`src/rtl/race_ctrl_pkg.sv`:
```
// ============================================================================
// Module : race_ctrl_pkg
// Brief  : Shared types and constants for the race controller and cell array.
//          The ST_TB state exists only when RACE_TB_EN is defined.
// Rev    : 1.0  initial release
// ============================================================================
`default_nettype none

package race_ctrl_pkg;

  localparam int EDGE_WIDTH      = 4;
  localparam int DELAY_WIDTH     = 8;
  localparam int DEF_SCORE_WIDTH = 8;

  typedef logic [EDGE_WIDTH-1:0] edge_vec;

  typedef enum logic [2:0] {
    ST_IDLE  = 3'd0,
    ST_CLEAR = 3'd1,
    ST_RACE  = 3'd2,
    ST_DONE  = 3'd3
`ifdef RACE_TB_EN
    ,
    ST_TB    = 3'd4
`endif
  } race_state_e;

endpackage

`default_nettype wire

```
`src/rtl/race_ctrl_if.sv`:
```
// ============================================================================
// Module : race_ctrl_if
// Brief  : Start/score handshakes and cell-array race signals of race_ctrl.
// Rev    : 1.0  initial release
// ============================================================================
`default_nettype none

interface race_ctrl_if
  import race_ctrl_pkg::*;
#(
  parameter int SCORE_WIDTH = DEF_SCORE_WIDTH
) ();

  logic                   start_valid;
  logic                   start_ready;
  logic                   array_clr;
  edge_vec                launch;
  edge_vec                arrive;
  logic                   score_valid;
  logic                   score_ready;
  logic [SCORE_WIDTH-1:0] score;
  logic                   score_sat;
  logic                   tb_shift_en;
  logic                   tb_done;

  modport slave (
    input  start_valid, arrive, score_ready,
    output start_ready, array_clr, launch, score_valid, score, score_sat,
           tb_shift_en, tb_done
  );

  modport master (
    output start_valid, arrive, score_ready,
    input  start_ready, array_clr, launch, score_valid, score, score_sat,
           tb_shift_en, tb_done
  );

endinterface

`default_nettype wire

```
`src/rtl/race_ctrl_sat_counter.sv`:
```
// ============================================================================
// Module : sat_counter
// Brief  : Up-counter that sticks at all-ones; shared by controller and cells.
// Rev    : 1.0  initial release
// ============================================================================
`default_nettype none

module sat_counter #(
  parameter int WIDTH = 8
) (
  input  logic             clk,
  input  logic             rst,
  input  logic             clr,
  input  logic             inc,
  output logic [WIDTH-1:0] value,
  output logic             at_max
);

  logic [WIDTH-1:0] value_q, value_d;

  assign at_max = &value_q;
  assign value  = value_q;

  always_comb begin
    value_d = value_q;
    if (clr)
      value_d = '0;
    else if (inc && !at_max)
      value_d = value_q + 1'b1;
  end

  always_ff @(posedge clk or posedge rst) begin
    if (rst)
      value_q <= '0;
    else
      value_q <= value_d;
  end

endmodule

`default_nettype wire

```
`src/rtl/race_ctrl.sv`:
```
// ============================================================================
// Module : race_ctrl
// Brief  : Clears the cell array, launches the race edge, times the arrival
//          and returns the score; RACE_TB_EN adds a traceback shift phase.
// Rev    : 1.0  initial release
// ============================================================================
`default_nettype none

module race_ctrl
  import race_ctrl_pkg::*;
#(
  parameter int SCORE_WIDTH = DEF_SCORE_WIDTH,
  parameter int CLR_CYCLES  = 2,
  parameter int TB_LEN      = 16
) (
  input  logic        clk,
  input  logic        rst,
  race_ctrl_if.slave  bus
);

  localparam int                     CLR_W     = (CLR_CYCLES > 1) ? $clog2(CLR_CYCLES) : 1;
  localparam logic [CLR_W-1:0]       CLR_LAST  = CLR_W'(CLR_CYCLES - 1);
  localparam logic [SCORE_WIDTH-1:0] SCORE_MAX = '1;

  race_state_e            state_q, state_d;
  logic [CLR_W-1:0]       clr_cnt_q, clr_cnt_d;
  logic                   start_ready_q, start_ready_d;
  logic                   array_clr_q, array_clr_d;
  edge_vec                launch_q, launch_d;
  logic                   score_valid_q, score_valid_d;
  logic [SCORE_WIDTH-1:0] score_q, score_d;
  logic                   score_sat_q, score_sat_d;
  logic                   tb_shift_en_q, tb_shift_en_d;
  logic                   tb_done_q, tb_done_d;

  logic [SCORE_WIDTH-1:0] ctr;
  logic                   ctr_at_max;
  logic                   arrival;

  assign arrival = |bus.arrive;

  sat_counter #(
    .WIDTH (SCORE_WIDTH)
  ) u_ctr (
    .clk    (clk),
    .rst    (rst),
    .clr    (state_q == ST_CLEAR),
    .inc    ((state_q == ST_RACE) && !arrival),
    .value  (ctr),
    .at_max (ctr_at_max)
  );

`ifdef RACE_TB_EN
  localparam int              TB_W    = (TB_LEN > 1) ? $clog2(TB_LEN) : 1;
  localparam logic [TB_W-1:0] TB_LAST = TB_W'(TB_LEN - 1);
  logic [TB_W-1:0]            tb_cnt_q, tb_cnt_d;
`endif

  always_comb begin
    state_d     = state_q;
    clr_cnt_d   = clr_cnt_q;
    score_d     = score_q;
    score_sat_d = score_sat_q;
    tb_done_d   = 1'b0;
`ifdef RACE_TB_EN
    tb_cnt_d    = tb_cnt_q;
`endif
    case (state_q)
      ST_IDLE: begin
        clr_cnt_d = '0;
        if (bus.start_valid)
          state_d = ST_CLEAR;
      end
      ST_CLEAR: begin
        if (clr_cnt_q == CLR_LAST)
          state_d = ST_RACE;
        else
          clr_cnt_d = clr_cnt_q + 1'b1;
      end
      ST_RACE: begin
        // An arrival in the saturating cycle still counts as a real alignment.
        if (arrival) begin
          score_d     = ctr;
          score_sat_d = 1'b0;
          state_d     = ST_DONE;
        end else if (ctr_at_max) begin
          score_d     = SCORE_MAX;
          score_sat_d = 1'b1;
          state_d     = ST_DONE;
        end
      end
      ST_DONE: begin
        if (bus.score_ready) begin
`ifdef RACE_TB_EN
          state_d  = ST_TB;
          tb_cnt_d = '0;
`else
          state_d  = ST_IDLE;
`endif
        end
      end
`ifdef RACE_TB_EN
      ST_TB: begin
        if (tb_cnt_q == TB_LAST) begin
          state_d   = ST_IDLE;
          tb_done_d = 1'b1;
        end else begin
          tb_cnt_d = tb_cnt_q + 1'b1;
        end
      end
`endif
      default: state_d = ST_IDLE;
    endcase

    start_ready_d = (state_d == ST_IDLE);
    array_clr_d   = (state_d == ST_CLEAR);
    score_valid_d = (state_d == ST_DONE);
    // Launch stays high through DONE/TB/IDLE so cell edges survive for traceback.
    launch_d = launch_q;
    if (state_d == ST_CLEAR)
      launch_d = '0;
    else if (state_d == ST_RACE)
      launch_d = '1;
`ifdef RACE_TB_EN
    tb_shift_en_d = (state_d == ST_TB);
`else
    tb_shift_en_d = 1'b0;
`endif
  end

  always_ff @(posedge clk or posedge rst) begin
    if (rst) begin
      state_q       <= ST_IDLE;
      clr_cnt_q     <= '0;
      start_ready_q <= 1'b1;
      array_clr_q   <= 1'b0;
      launch_q      <= '0;
      score_valid_q <= 1'b0;
      score_q       <= '0;
      score_sat_q   <= 1'b0;
      tb_shift_en_q <= 1'b0;
      tb_done_q     <= 1'b0;
`ifdef RACE_TB_EN
      tb_cnt_q      <= '0;
`endif
    end else begin
      state_q       <= state_d;
      clr_cnt_q     <= clr_cnt_d;
      start_ready_q <= start_ready_d;
      array_clr_q   <= array_clr_d;
      launch_q      <= launch_d;
      score_valid_q <= score_valid_d;
      score_q       <= score_d;
      score_sat_q   <= score_sat_d;
      tb_shift_en_q <= tb_shift_en_d;
      tb_done_q     <= tb_done_d;
`ifdef RACE_TB_EN
      tb_cnt_q      <= tb_cnt_d;
`endif
    end
  end

  assign bus.start_ready = start_ready_q;
  assign bus.array_clr   = array_clr_q;
  assign bus.launch      = launch_q;
  assign bus.score_valid = score_valid_q;
  assign bus.score       = score_q;
  assign bus.score_sat   = score_sat_q;
  assign bus.tb_shift_en = tb_shift_en_q;
  assign bus.tb_done     = tb_done_q;

endmodule

`default_nettype wire
```
`src/flat_wrapper.sv`:
```
// flat-port wrapper written by rule: the top's interface ports become plain ports
module race_ctrl_flat import race_ctrl_pkg::*;
#(
  parameter int SCORE_WIDTH = DEF_SCORE_WIDTH,
  parameter int CLR_CYCLES  = 2,
  parameter int TB_LEN      = 16
)
  (clk, rst, bus_start_valid, bus_arrive, bus_score_ready, bus_start_ready, bus_array_clr, bus_launch, bus_score_valid, bus_score, bus_score_sat, bus_tb_shift_en, bus_tb_done);
  race_ctrl_if #(.SCORE_WIDTH(SCORE_WIDTH)) bus_i ();
  input  logic clk;
  input  logic rst;
  input wire logic [$bits(bus_i.start_valid)-1:0] bus_start_valid;
  input wire logic [$bits(bus_i.arrive)-1:0] bus_arrive;
  input wire logic [$bits(bus_i.score_ready)-1:0] bus_score_ready;
  output wire logic [$bits(bus_i.start_ready)-1:0] bus_start_ready;
  output wire logic [$bits(bus_i.array_clr)-1:0] bus_array_clr;
  output wire logic [$bits(bus_i.launch)-1:0] bus_launch;
  output wire logic [$bits(bus_i.score_valid)-1:0] bus_score_valid;
  output wire logic [$bits(bus_i.score)-1:0] bus_score;
  output wire logic [$bits(bus_i.score_sat)-1:0] bus_score_sat;
  output wire logic [$bits(bus_i.tb_shift_en)-1:0] bus_tb_shift_en;
  output wire logic [$bits(bus_i.tb_done)-1:0] bus_tb_done;
  assign bus_i.start_valid = bus_start_valid;
  assign bus_i.arrive = bus_arrive;
  assign bus_i.score_ready = bus_score_ready;
  assign bus_start_ready = bus_i.start_ready;
  assign bus_array_clr = bus_i.array_clr;
  assign bus_launch = bus_i.launch;
  assign bus_score_valid = bus_i.score_valid;
  assign bus_score = bus_i.score;
  assign bus_score_sat = bus_i.score_sat;
  assign bus_tb_shift_en = bus_i.tb_shift_en;
  assign bus_tb_done = bus_i.tb_done;
  race_ctrl #(.SCORE_WIDTH(SCORE_WIDTH), .CLR_CYCLES(CLR_CYCLES), .TB_LEN(TB_LEN)) u_core (.clk(clk), .rst(rst), .bus(bus_i));
endmodule
```
`config.mk`:
```
export PLATFORM = asap7
export DESIGN_NAME = race_ctrl_flat
export DESIGN_NICKNAME = d
export VERILOG_FILES = /design/src/rtl/race_ctrl_pkg.sv /design/src/rtl/race_ctrl_if.sv /design/src/rtl/race_ctrl_sat_counter.sv /design/src/rtl/race_ctrl.sv /design/src/flat_wrapper.sv
export SDC_FILE = /design/constraint.sdc
export NUM_CORES = 1
export LEC_CHECK = 0
export ABC_CLOCK_PERIOD_IN_PS = 460
export BUFFER_PORTS_ARGS = -buffer_cell BUFx2_ASAP7_75t_R
export CORE_AREA = 1 1 6.6 6.8
export CORNER = TC
export CTS_CLUSTER_DIAMETER = 20
export DETAILED_ROUTE_END_ITERATION = 8
export DIE_AREA = 0 0 7.6 7.8
export MAX_ROUTING_LAYER = M5
export PLACE_DENSITY = 0.8
export SLEW_MARGIN = 20
export SYNTH_ARGS = -nofsm -noshare
export SYNTH_HDL_FRONTEND = slang
export SYNTH_SLANG_ARGS = --single-unit
```
`constraint.sdc`:
```
# times in ps, capacitances in fF
create_clock -name clk -period 460 [get_ports clk]
set_clock_uncertainty 15 [all_clocks]
set_input_delay 46 -clock clk [delete_from_list [all_inputs] [get_ports clk]]
set_output_delay 46 -clock clk [all_outputs]
set_load 3 [all_outputs]
```
* Word-level counts from Yosys, hierarchy flattened *
Index checks and enable logic that the tools add are counted.

word-level totals
  register bits = 28
  bits of input ports = 8
  output and inout bits = 18
  word-level logic and storage cells = 46

operators by class
  $add $sub $neg = 2
  eq/ne operators = 6
  multiplexer cells = 16
  reductions and logical operators = 13

operators with widths
  cell                   number
  $mux W8                4
  $mux W3                5
  $eq A3 B2 Y1 const B   4
  $pmux W3 S4            1
  $add A8 B1 Y8 const B  1
  $mux W4                2
  $reduce_and A8 Y1      1
  $reduce_bool A2 Y1     4
  $eq A3 B1 Y1 const B   2
  $logic_not A3 Y1       2
  $reduce_or A4 Y1       1
  $mux W1                3
  $logic_and A1 B1 Y1    2
  $logic_not A1 Y1       2
  $pmux W1 S2            1
  $reduce_and A2 Y1      1
  $add A1 B1 Y1 const B  1

* Depth between registers and ports, before layout *
Gate-level depths: netlist of the first run.

  depth in word-level cells = 7
  mapped depth = 5
  depth with buffers taken out = 4

* Hierarchy *
Synthesis of the first run repeated with hierarchy kept, for this count alone.

second synthesis, totals
  cells, all modules = 143
  area total of the unflattened synthesis = 19.610 um2

by module, submodules not included
  module       times used  cells an instance  area an instance (um2)  seq. area each (um2)
  race_ctrl    1           95                 13.107                  6.065
  sat_counter  1           48                 6.503                   3.033

* Least setup slack after synthesis of the first run *
No wires, ideal clock.

  path kind = reg2reg
  start = register u_core.u_ctr.value_q[3] (netlist: u_core.u_ctr.value[3])
  end = register u_core.u_ctr.value_q[5] (netlist: u_core.u_ctr.value[5])
  library setup time = 18.9 ps
  data arrival time = 243.9 ps
  required time = 426.1 ps
  path slack = 182.3 ps
  cell stages (with the launch flop) = 5
  path buffers = 0
  period minus slack after synthesis = 277.7 ps
  cells stage by stage = DFFASRHQNx1 > OR5x1 > OR5x1 > XOR2x2 > AND2x2

on the way
  longest elaborated chain between the ends = 4
  elaborated cells on any way between the ends = 7
  those cells by class = add/sub (1); mux (2); reduce/logical (4)

ends and longest elaborated chain
  item                                                                   line                         source
  start, declared                                                        race_ctrl_sat_counter.sv:19  logic [WIDTH-1:0] value_q, value_d;
  start signal, assigned                                                 race_ctrl_sat_counter.sv:36  value_q <= value_d;
  parallel branches: the longest is 4 deep, another holds $add A8 B1 Y8  --

Parallel ways; which one is timed is not known. The select of a mux whose other input is x is not followed.
A chain may end at the register's enable or synchronous reset.

* Worst setup path after layout of the first run *
  start = register u_core.u_ctr.value_q[4] (netlist: u_core.u_ctr.value[4])
  end = register u_core.u_ctr.value_q[5] (netlist: u_core.u_ctr.value[5])

The elaborated chain is that of the path after synthesis.

==> impl_metrics.tcl, run 1 <==
set metrics [dict create \
    required_ps 481 \
    ir_drop_mv 6.93 \
    pwr-share-clk_pct 10.6 \
    drt_iter0_drc 24 \
    cts_resized 0 \
    cpLargestDelayFamily "simple AND/OR/NAND/NOR gates" \
    p_sw_w 0.000112 \
    overflow 0 \
    numCtsBuffers 3 \
    crit_buf_inv 0 \
    cts_sinks 24 \
    outcome "finished clean" \
    combPwrFrac_pct 48.0 \
    insertion_delay_ps 50 \
    ff2ff_setup_slack_ps 166 \
    start_util_pct 55.7 \
    root_buffer "BUFx2" \
    tns_ps 0 \
    synth-adder-area-share_pct 0 \
    final-hold-violation-count 0 \
    wirelength_um 295 \
    yosysSeqAreaShare_pct 51.8 \
    cts_tree "built" \
    maxSlewViolCount 0 \
    power_leakage_nw 12.4 \
    fin_crit_ps 294 \
    synth_comb_area_leader "compound AO/OA/AOI/OAI gates" \
    critPathKind "register to register" \
    timing.fmax_mhz 3400 \
    core_area_sq_um 31.5 \
    ctsHoldBuffers 0 \
    synth_xor_area_share_pct 0.914 \
    p_sw_share_pct 44.0 \
    syn_area_per_cell_sq_um 0.150 \
    yosys.area_share.simple_pct 16.8 \
    min_path_type "input pin to register" \
    dp_hpwl_um 219 \
    first_global_vias 1062 \
    regArea_sq_um 9.10 \
    grt_max_degree 25 \
    reg2regPathDepth 4 \
    synth_seq_cells 24 \
    rsz0062_at_grt "false" \
    power.density_nw_per_um2 12100 \
    worstPathArrival_ps 315 \
    setup_viol 0 \
    tightestPinTransition_ps 206 \
    final.period_utilization_pct 64.0 \
    whs_path_depth 3 \
    cts_post_setup_buffers_inserted 0 \
    timing.hold.ws_ps 10.9 \
    synth_area_sq_um 17.6 \
    wl_per_cell_um 1.47 \
    die-width_um 7.60 \
    cap_violations 0 \
    cts_max_level 1 \
    path_cells "OR5x1 -> OR5x1 -> XOR2x2 -> AND2x2" \
    critPathCaptureType "register" \
    die-area_sq_um 59.3 \
    syn2layout_area_growth_pct 19.9 \
    cp_slowest_stage_delay_ps 84 \
    seqPwrFrac_pct 41.4 \
    diodes 0 \
    drive_gt1_share_pct 27.7 \
    die_height_um 7.80 \
    multi_input_area_sq_um 6.63 \
    grt_use_total_pct 8.15 \
    ys_types 27 \
    p_int_w 0.000143 \
    n_fill_cell 163 \
    dr.pass1.iters 2 \
    drt-vias-per-instance 5.87 \
    drtAntennaViolNets 0 \
    grt_first_pass_wirelength_um 475 \
    portBuffers 23 \
    fp-row-count 21 \
    timing.slew.headroom_pct 35.5 \
    cpMostUsedCell "OR5x1" \
    num_vias 1179 \
    yosysWarnings 1 \
    drc 0 \
    worst_path_max_delay_cell "DFFASRHQNx1" \
    num-nets-final 168 \
    io_pins 26 \
    syn_inst 117 \
    synth_compound_area_share_pct 20.1 \
    critPathMaxFanout 4 \
    place.gp.congestion 0.546 \
    path_clk_slew_ps 42 \
    clk_path_buf_depth 2 \
    worst_setup_path_start_kind "register" \
    cp.depth 4 \
]
-- final timing paths --
path                                       start                endpoint
min in group asynchronous                    rst     u_core.bus.score[7]
hold / removal                   bus_score_ready       u_core.state_q[1]
hold reg to reg             u_core.bus.score_sat    u_core.bus.score_sat
max in group asynchronous                    rst  u_core.bus.start_ready
setup reg to reg           u_core.u_ctr.value[4]   u_core.u_ctr.value[5]
setup / recovery           u_core.u_ctr.value[4]   u_core.u_ctr.value[5]
-- sequential cells by signal, indices dropped and copies added (netlist names) --
name                    cells
u_core.bus.start_ready      1
u_core.bus.launch           1
u_core.state_q              2
u_core.clr_cnt_q            1
u_core.u_ctr.value          8
u_core.bus.array_clr        1
u_core.bus.score            8
u_core.bus.score_sat        1
u_core.bus.score_valid      1
-- per-layer routing --
| layer | vias to the layer above | share of wire [%] | routed length [um] | track usage (%) |
|---|---|---|---|---|
| M7 | - | 0 | 0 | - |
| M2 | 629 | 33 | 97 | 13.5 |
| M5 | 0 | 5.1 | 15 | 2.55 |
| M1 | 442 | - | - | - |
| M6 | 0 | 0 | 0 | - |
| M4 | 20 | 11 | 33 | 1.93 |
| M3 | 88 | 50 | 148 | 12.7 |
-- cells by family after synthesis --
kind of cell    Yosys count
compound gates           29
xor+xnor                  1
buf+inv                  31
flops                    24
other cells               2
simple gates             30
-- cell usage after synthesis (all sizes together) --
cell type	n	area, sq um
AND2	5	0.437
AND3	5	0.437
AO21	7	0.627
AO211	1	0.233
AO22	1	0.131
AOI21	3	0.350
AOI22	8	1.17
BUF	9	0.758
DFFASRHQN	24	9.10
INV	22	0.977
NAND2	4	0.350
NOR2	3	0.262
NOR3	2	0.321
OA21	2	0.204
OA211	4	0.467
OAI21	3	0.350
OR2	2	0.233
OR3	4	0.350
OR4	2	0.204
OR5	3	0.350
TIEHI	1	0.0437
TIELO	1	0.0437
XOR2	1	0.160
-- area by class of cell --
type | count | share of cell area, %
Tap cell | 42 | 5.82
Inverter | 22 | 4.64
Clock buffer | 3 | 1.04
Multi-Input combinational cell | 60 | 31.5
Clock inverter | 1 | 0.347
Sequential cell | 24 | 43.2
Tie cell | 26 | 5.41
Timing Repair Buffer | 23 | 7.97
-- power by group through the flow --
stage               sequential [W]  combinational, W  clock (W)
finish                    0.000106          0.000122  0.0000270
global route              0.000107          0.000128  0.0000293
CTS                       0.000106          0.000123  0.0000274
detailed placement        0.000108          0.000123          0
global placement          0.000107          0.000122          0
floorplan                 0.000102          0.000102          0
-- tightest hold or removal path, stage by stage --
cell and delay, ps:
BUFx2 13, AO21x1 26, OAI21x1 12
-- per-stage QoR --
| stage | instances | worst slack [ps] | util [%] | instance area (sq um) | power [W] |
|---|---|---|---|---|---|
| finish | 201 | 166 | 66.7 | 21.0 | 0.000255 |
| global route | 201 | 162 | 66.7 | 21.0 | 0.000265 |
| CTS | 201 | 166 | 66.7 | 21.0 | 0.000256 |
| detailed placement | 197 | 174 | 65.8 | 20.7 | 0.000231 |
| global placement | 197 | 178 | 65.8 | 20.7 | 0.000229 |
| floorplan | 141 | 182 | - | 18.6 | 0.000204 |
-- cell usage in the layout (no fill, tap or decap) --
| cell | instances |
|---|---|
| OR3x1 | 4 |
| OR5x1 | 3 |
| AOI22x1 | 8 |
| AOI21x1 | 3 |
| AND3x1 | 5 |
| AO21x1 | 6 |
| NOR3x1 | 2 |
| AO21x2 | 1 |
| AO22x1 | 1 |
| AO211x2 | 1 |
| OA21x2 | 2 |
| DFFASRHQNx1 | 24 |
| INVx1 | 21 |
| OR4x1 | 2 |
| NOR2x1 | 3 |
| INVx3 | 1 |
| AND2x2 | 5 |
| OA211x2 | 4 |
| INVx2 | 1 |
| TIELOx1 | 2 |
| OAI21x1 | 3 |
| XOR2x2 | 1 |
| BUFx2 | 26 |
| NAND2x1 | 4 |
| OR2x4 | 2 |
| TIEHIx1 | 24 |
Note: power is estimated with default switching activity, not from simulation.
==> inputs of run 2 (changes only) <==
--- a/config.mk
+++ b/config.mk
@@ -5,15 +5,15 @@
 export SDC_FILE = /design/constraint.sdc
 export NUM_CORES = 1
 export LEC_CHECK = 0
-export ABC_CLOCK_PERIOD_IN_PS = 460
+export ABC_CLOCK_PERIOD_IN_PS = 279
 export BUFFER_PORTS_ARGS = -buffer_cell BUFx2_ASAP7_75t_R
-export CORE_AREA = 1 1 6.6 6.8
+export CORE_AREA = 1 1 6.8 7
 export CORNER = TC
 export CTS_CLUSTER_DIAMETER = 20
 export DETAILED_ROUTE_END_ITERATION = 8
-export DIE_AREA = 0 0 7.6 7.8
+export DIE_AREA = 0 0 7.8 8
 export MAX_ROUTING_LAYER = M5
-export PLACE_DENSITY = 0.8
+export PLACE_DENSITY = 0.75
 export SLEW_MARGIN = 20
 export SYNTH_ARGS = -nofsm -noshare
 export SYNTH_HDL_FRONTEND = slang
==> constraint.sdc (replaced) <==
# times in ps, capacitances in fF
create_clock -name clk -period 279 [get_ports clk]
set_clock_uncertainty 15 [all_clocks]
set_input_delay 27.9 -clock clk [delete_from_list [all_inputs] [get_ports clk]]
set_output_delay 27.9 -clock clk [all_outputs]
set_load 3 [all_outputs]
==> impl_metrics.tcl, run 2 (synthesis results as in run 1) <==
set metrics [dict create \
    outcome "finished clean" \
    crit_start "u_core.u_ctr.value[4]" \
    num_vias 1206 \
    numCtsBuffers 3 \
    dp_slack_ps 12.1 \
    drtAntennaViolNets 0 \
    wl_m4_um 32 \
    utilization_pct 68.2 \
    cts_tree "built" \
    core_area_sq_um 32.5 \
    start_util_pct 54.1 \
    critPathKind "register to register" \
    dp_hpwl_um 248 \
    clk_path_buf_depth 2 \
    grt_max_degree 15 \
    place.gp.congestion 0.540 \
    insertion_delay_ps 49 \
    final_cell_mix "BUFx2 (29), DFFASRHQNx1 (24), TIEHIx1 (24)" \
    drive_gt1_share_pct 32.7 \
    cts_sinks 24 \
    final.period_utilization_pct 97.9 \
    worst_path_max_delay_cell "DFFASRHQNx1" \
    root_buffer "BUFx2" \
    overflow 0 \
    wl_m2_um 102 \
    cp.depth 4 \
    min_path_type "input pin to asynchronous set/reset pin" \
    wl_per_cell_um 1.45 \
    wirelength_um 308 \
    cts_post_setup_buffers_inserted 0 \
    worstPathArrival_ps 293 \
    cap_violations 0 \
    power_leakage_nw 14.4 \
    final-hold-violation-count 0 \
    num-nets-final 180 \
    io_pins 26 \
    power.density_nw_per_um2 19600 \
    timing.hold.ws_ps 10.9 \
    drt_iter0_drc 7 \
    ff2ff_setup_slack_ps 6 \
    critPathCaptureType "register" \
    cts_max_level 1 \
    critPathMaxFanout 3 \
    reg2regPathDepth 4 \
    maxSlewViolCount 0 \
    timing.rr.end "u_core.u_ctr.value[5]" \
    path_cells "OR5x1 -> OR5x1 -> XOR2x2 -> AND2x2" \
    cpMostUsedCell "OR5x1" \
    setup_viol 0 \
    crit_buf_inv 0 \
    mostFrequentLayoutCell "BUFx2" \
    die-area_sq_um 62.4 \
    fin_crit_ps 273 \
    required_ps 299 \
    timing.fmax_mhz 3660 \
    portBuffers 23 \
    die-width_um 7.80 \
    die_height_um 8 \
    r2r_start "u_core.u_ctr.value[4]" \
    worst_slack_ps 5.84 \
    tightestPinTransition_ps 120 \
    tns_ps 0 \
    drt-vias-per-instance 5.66 \
    syn2layout_area_growth_pct 26.2 \
    diodes 0 \
    fp-row-count 21 \
    grt_first_pass_wirelength_um 534 \
    wl_m3_um 163 \
    cp_slowest_stage_delay_ps 67 \
    dr.pass1.iters 2 \
    rsz0062_at_grt "false" \
    drc 0 \
    timing.slew.headroom_pct 62.5 \
    worst_setup_path_start_kind "register" \
    ir_drop_mv 11.9 \
    critPathCapture "u_core.u_ctr.value[5]" \
    cpLargestDelayFamily "simple AND/OR/NAND/NOR gates" \
    first_global_vias 1162 \
    path_clk_slew_ps 41 \
    grt_use_total_pct 8.67 \
]
-- run 2: changes by cell type in the layout (fill, tap and decap cells not counted) --
cell / previous run / this run
BUFx3: 0 / 9
BUFx8: 0 / 1
BUFx2: 26 / 29
INVx3: 1 / 0
-- run 2: cell type report --
type	instances	area [sq um]
Fill cell	182	10.3
Sequential cell	24	9.10
Multi-Input combinational cell	60	6.63
Timing Repair Buffer	35	2.68
Tap cell	42	1.22
Tie cell	26	1.14
Inverter	22	0.977
Clock buffer	4	0.394
-- run 2: through the flow --
| stage | instance area [sq um] | instances | power [W] |
|---|---|---|---|
| 4_1_cts | 22.1 | 213 | 0.000437 |
| 5_1_grt | 22.1 | 213 | 0.000451 |
| 3_5_place_dp | 21.5 | 206 | 0.000385 |
| 3_3_place_gp | 21.5 | 206 | 0.000382 |
| 6_report | 22.1 | 213 | 0.000434 |
| 2_1_floorplan | 18.6 | 141 | 0.000336 |
-- run 2: what timing repair did --
action	in CTS	in global routing
gates resized for setup	0	0
hold endpoints to repair	12	0
hold buffers	3	0
-- run 2: where the power goes --
part	internal, W	switching [W]	total [W]
registers	0.000140	0.0000261	0.000167
clock network	0.0000232	0.0000299	0.0000531
logic	0.0000867	0.000127	0.000214
total	0.000250	0.000183	0.000434
-- run 2: worst reg2reg max path, stage delays in order, from the launching register on --
cell	delay, ps
DFFASRHQNx1	67
OR5x1	58
OR5x1	61
XOR2x2	40
AND2x2	19
-- run 2: metal layers --
layer / track usage (%) / part of all wire, %
M2: 14.3 / 33
M3: 14.0 / 53
M4: 2.24 / 10
M5: 1.85 / 2.9
M6: - / 0
M7: - / 0
-- run 2: how the worst min path moves through the flow --
stage / start / depth (start not counted) / endpoint
floorplan: bus_score_ready / 2 / u_core.state_q[1]
global placement: rst / 2 / u_core.clr_cnt_q
detailed placement: rst / 2 / u_core.clr_cnt_q
CTS: bus_score_ready / 4 / u_core.state_q[1]
global route: bus_score_ready / 4 / u_core.state_q[1]
finish: rst / 4 / u_core.bus.score_valid
==> inputs of run 3 (changes only) <==
--- a/config.mk
+++ b/config.mk
@@ -6,12 +6,14 @@
 export NUM_CORES = 1
 export LEC_CHECK = 0
 export ABC_CLOCK_PERIOD_IN_PS = 279
-export BUFFER_PORTS_ARGS = -buffer_cell BUFx2_ASAP7_75t_R
-export CORE_AREA = 1 1 6.8 7
+export BUFFER_PORTS_ARGS = -buffer_cell BUFx4_ASAP7_75t_R
+export CELL_PAD_IN_SITES_DETAIL_PLACEMENT = 1
+export CELL_PAD_IN_SITES_GLOBAL_PLACEMENT = 2
+export CORE_AREA = 1 1 6 11.1
 export CORNER = TC
 export CTS_CLUSTER_DIAMETER = 20
 export DETAILED_ROUTE_END_ITERATION = 8
-export DIE_AREA = 0 0 7.8 8
+export DIE_AREA = 0 0 7 12.1
 export MAX_ROUTING_LAYER = M5
 export PLACE_DENSITY = 0.75
 export SLEW_MARGIN = 20
==> impl_metrics.tcl, run 3 (synthesis results as in run 1) <==
set metrics [dict create \
    cts_post_setup_buffers_inserted 0 \
    dp_hpwl_um 253 \
    outcome "finished clean" \
    worst_path_max_delay_cell "DFFASRHQNx1" \
    drtAntennaViolNets 0 \
    wl_per_cell_um 1.28 \
    drt-vias-per-instance 4.94 \
    drt_iter0_drc 11 \
    io_pins 26 \
    num-nets-final 180 \
    insertion_delay_ps 48 \
    hold_end "u_core.state_q[1]" \
    drive_gt1_share_pct 32.4 \
    path_clk_slew_ps 38 \
    timing.slew.headroom_pct 62.1 \
    core_area_sq_um 49.6 \
    grt_first_pass_wirelength_um 530 \
    maxSlewViolCount 0 \
    wirelength_um 312 \
    min_from "bus_score_ready" \
    numCtsBuffers 3 \
    fp-row-count 37 \
    cts_max_level 1 \
    setup_viol 0 \
    required_ps 297 \
    final_cell_mix "DFFASRHQNx1 (24), TIEHIx1 (24), BUFx4 (23)" \
    timing.rr.end "u_core.u_ctr.value[5]" \
    critPathKind "register to register" \
    num_vias 1205 \
    tightestPinTransition_ps 121 \
    grt_max_degree 25 \
    r2r_start "u_core.u_ctr.value[4]" \
    critPathMaxFanout 3 \
    tns_ps 0 \
    clk_path_buf_depth 2 \
    whs_path_depth 3 \
    cts_sinks 24 \
    syn2layout_area_growth_pct 34.5 \
    min_path_type "input pin to register" \
    fin_crit_ps 271 \
    root_buffer "BUFx2" \
    dr.pass1.iters 2 \
    ir_drop_mv 5.60 \
    die_height_um 12.1 \
    timing.hold.ws_ps 2.34 \
    path_cells "OR5x1 -> OR5x1 -> XOR2x2 -> AND2x2" \
    power_leakage_nw 15.5 \
    grt_use_total_pct 6.27 \
    worst_slack_ps 8.28 \
    reg2regPathDepth 4 \
    die-area_sq_um 84.7 \
    ff2ff_setup_slack_ps 8 \
    overflow 0 \
    worstPathArrival_ps 289 \
    diodes 0 \
    die-width_um 7 \
    dp_slack_ps 12.8 \
    place.gp.congestion 0.497 \
    cpMostUsedCell "OR5x1" \
    first_global_vias 1181 \
    drc 0 \
    cp_slowest_stage_delay_ps 66 \
    final.period_utilization_pct 97.0 \
    start_util_pct 35.4 \
    rsz0062_at_grt "false" \
    final-hold-violation-count 0 \
    worst_setup_path_start_kind "register" \
    critPathCaptureType "register" \
    cts_tree "built" \
    portBuffers 23 \
    timing.fmax_mhz 3690 \
    cap_violations 0 \
    power.density_nw_per_um2 18800 \
]
[run 3: power breakdown]
group	internal (W)	switching [W]	total (W)
Sequential	0.000141	0.0000260	0.000167
Combinational	0.000111	0.000127	0.000238
Clock	0.0000113	0.0000277	0.0000390
[run 3: per-stage QoR]
stage               total power, W  instances  area (sq um)  util, %
floorplan                 0.000336        141          18.6        -
global placement          0.000409        240          23.3     47.0
detailed placement        0.000411        240          23.3     47.0
CTS                       0.000449        244          23.6     47.6
global route              0.000464        244          23.6     47.6
finish                    0.000444        244          23.6     47.6
[run 3: metal layers]
layer	GRT usage (%)	wire (um)
M2	10.0	122
M3	10.0	160
M4	1.32	14
M5	2.04	15
M6	-	0
M7	-	0
[run 3: layout make-up]
class / instances / area (sq um)
Tie cell: 26 / 1.14
Clock buffer: 3 / 0.219
Fill cell: 344 / 26.0
Multi-Input combinational cell: 60 / 6.63
Sequential cell: 24 / 9.10
Tap cell: 74 / 2.16
Inverter: 22 / 0.977
Timing Repair Buffer: 35 / 3.38
[run 3: worst max-delay path by stage]
stage,end,from,cells after the start
2_1_floorplan,u_core.u_ctr.value[5],u_core.u_ctr.value[3],4
3_3_place_gp,u_core.u_ctr.value[5],u_core.u_ctr.value[4],4
3_5_place_dp,u_core.u_ctr.value[5],u_core.u_ctr.value[4],4
4_1_cts,u_core.u_ctr.value[5],u_core.u_ctr.value[4],4
5_1_grt,u_core.u_ctr.value[5],u_core.u_ctr.value[4],4
6_report,u_core.u_ctr.value[5],u_core.u_ctr.value[4],4
[run 3: what timing repair did]
item	in CTS	in global routing
endpoints found under the hold margin	23	0
hold buffers	1	0
resized for setup	0	0
[run 3: critical path, delay by kind of cell, from the launching register on]
kind             cells  cell delay [ps]
XOR/XNOR             1               39
AND/OR/NAND/NOR      3              138
flip-flops           1               66
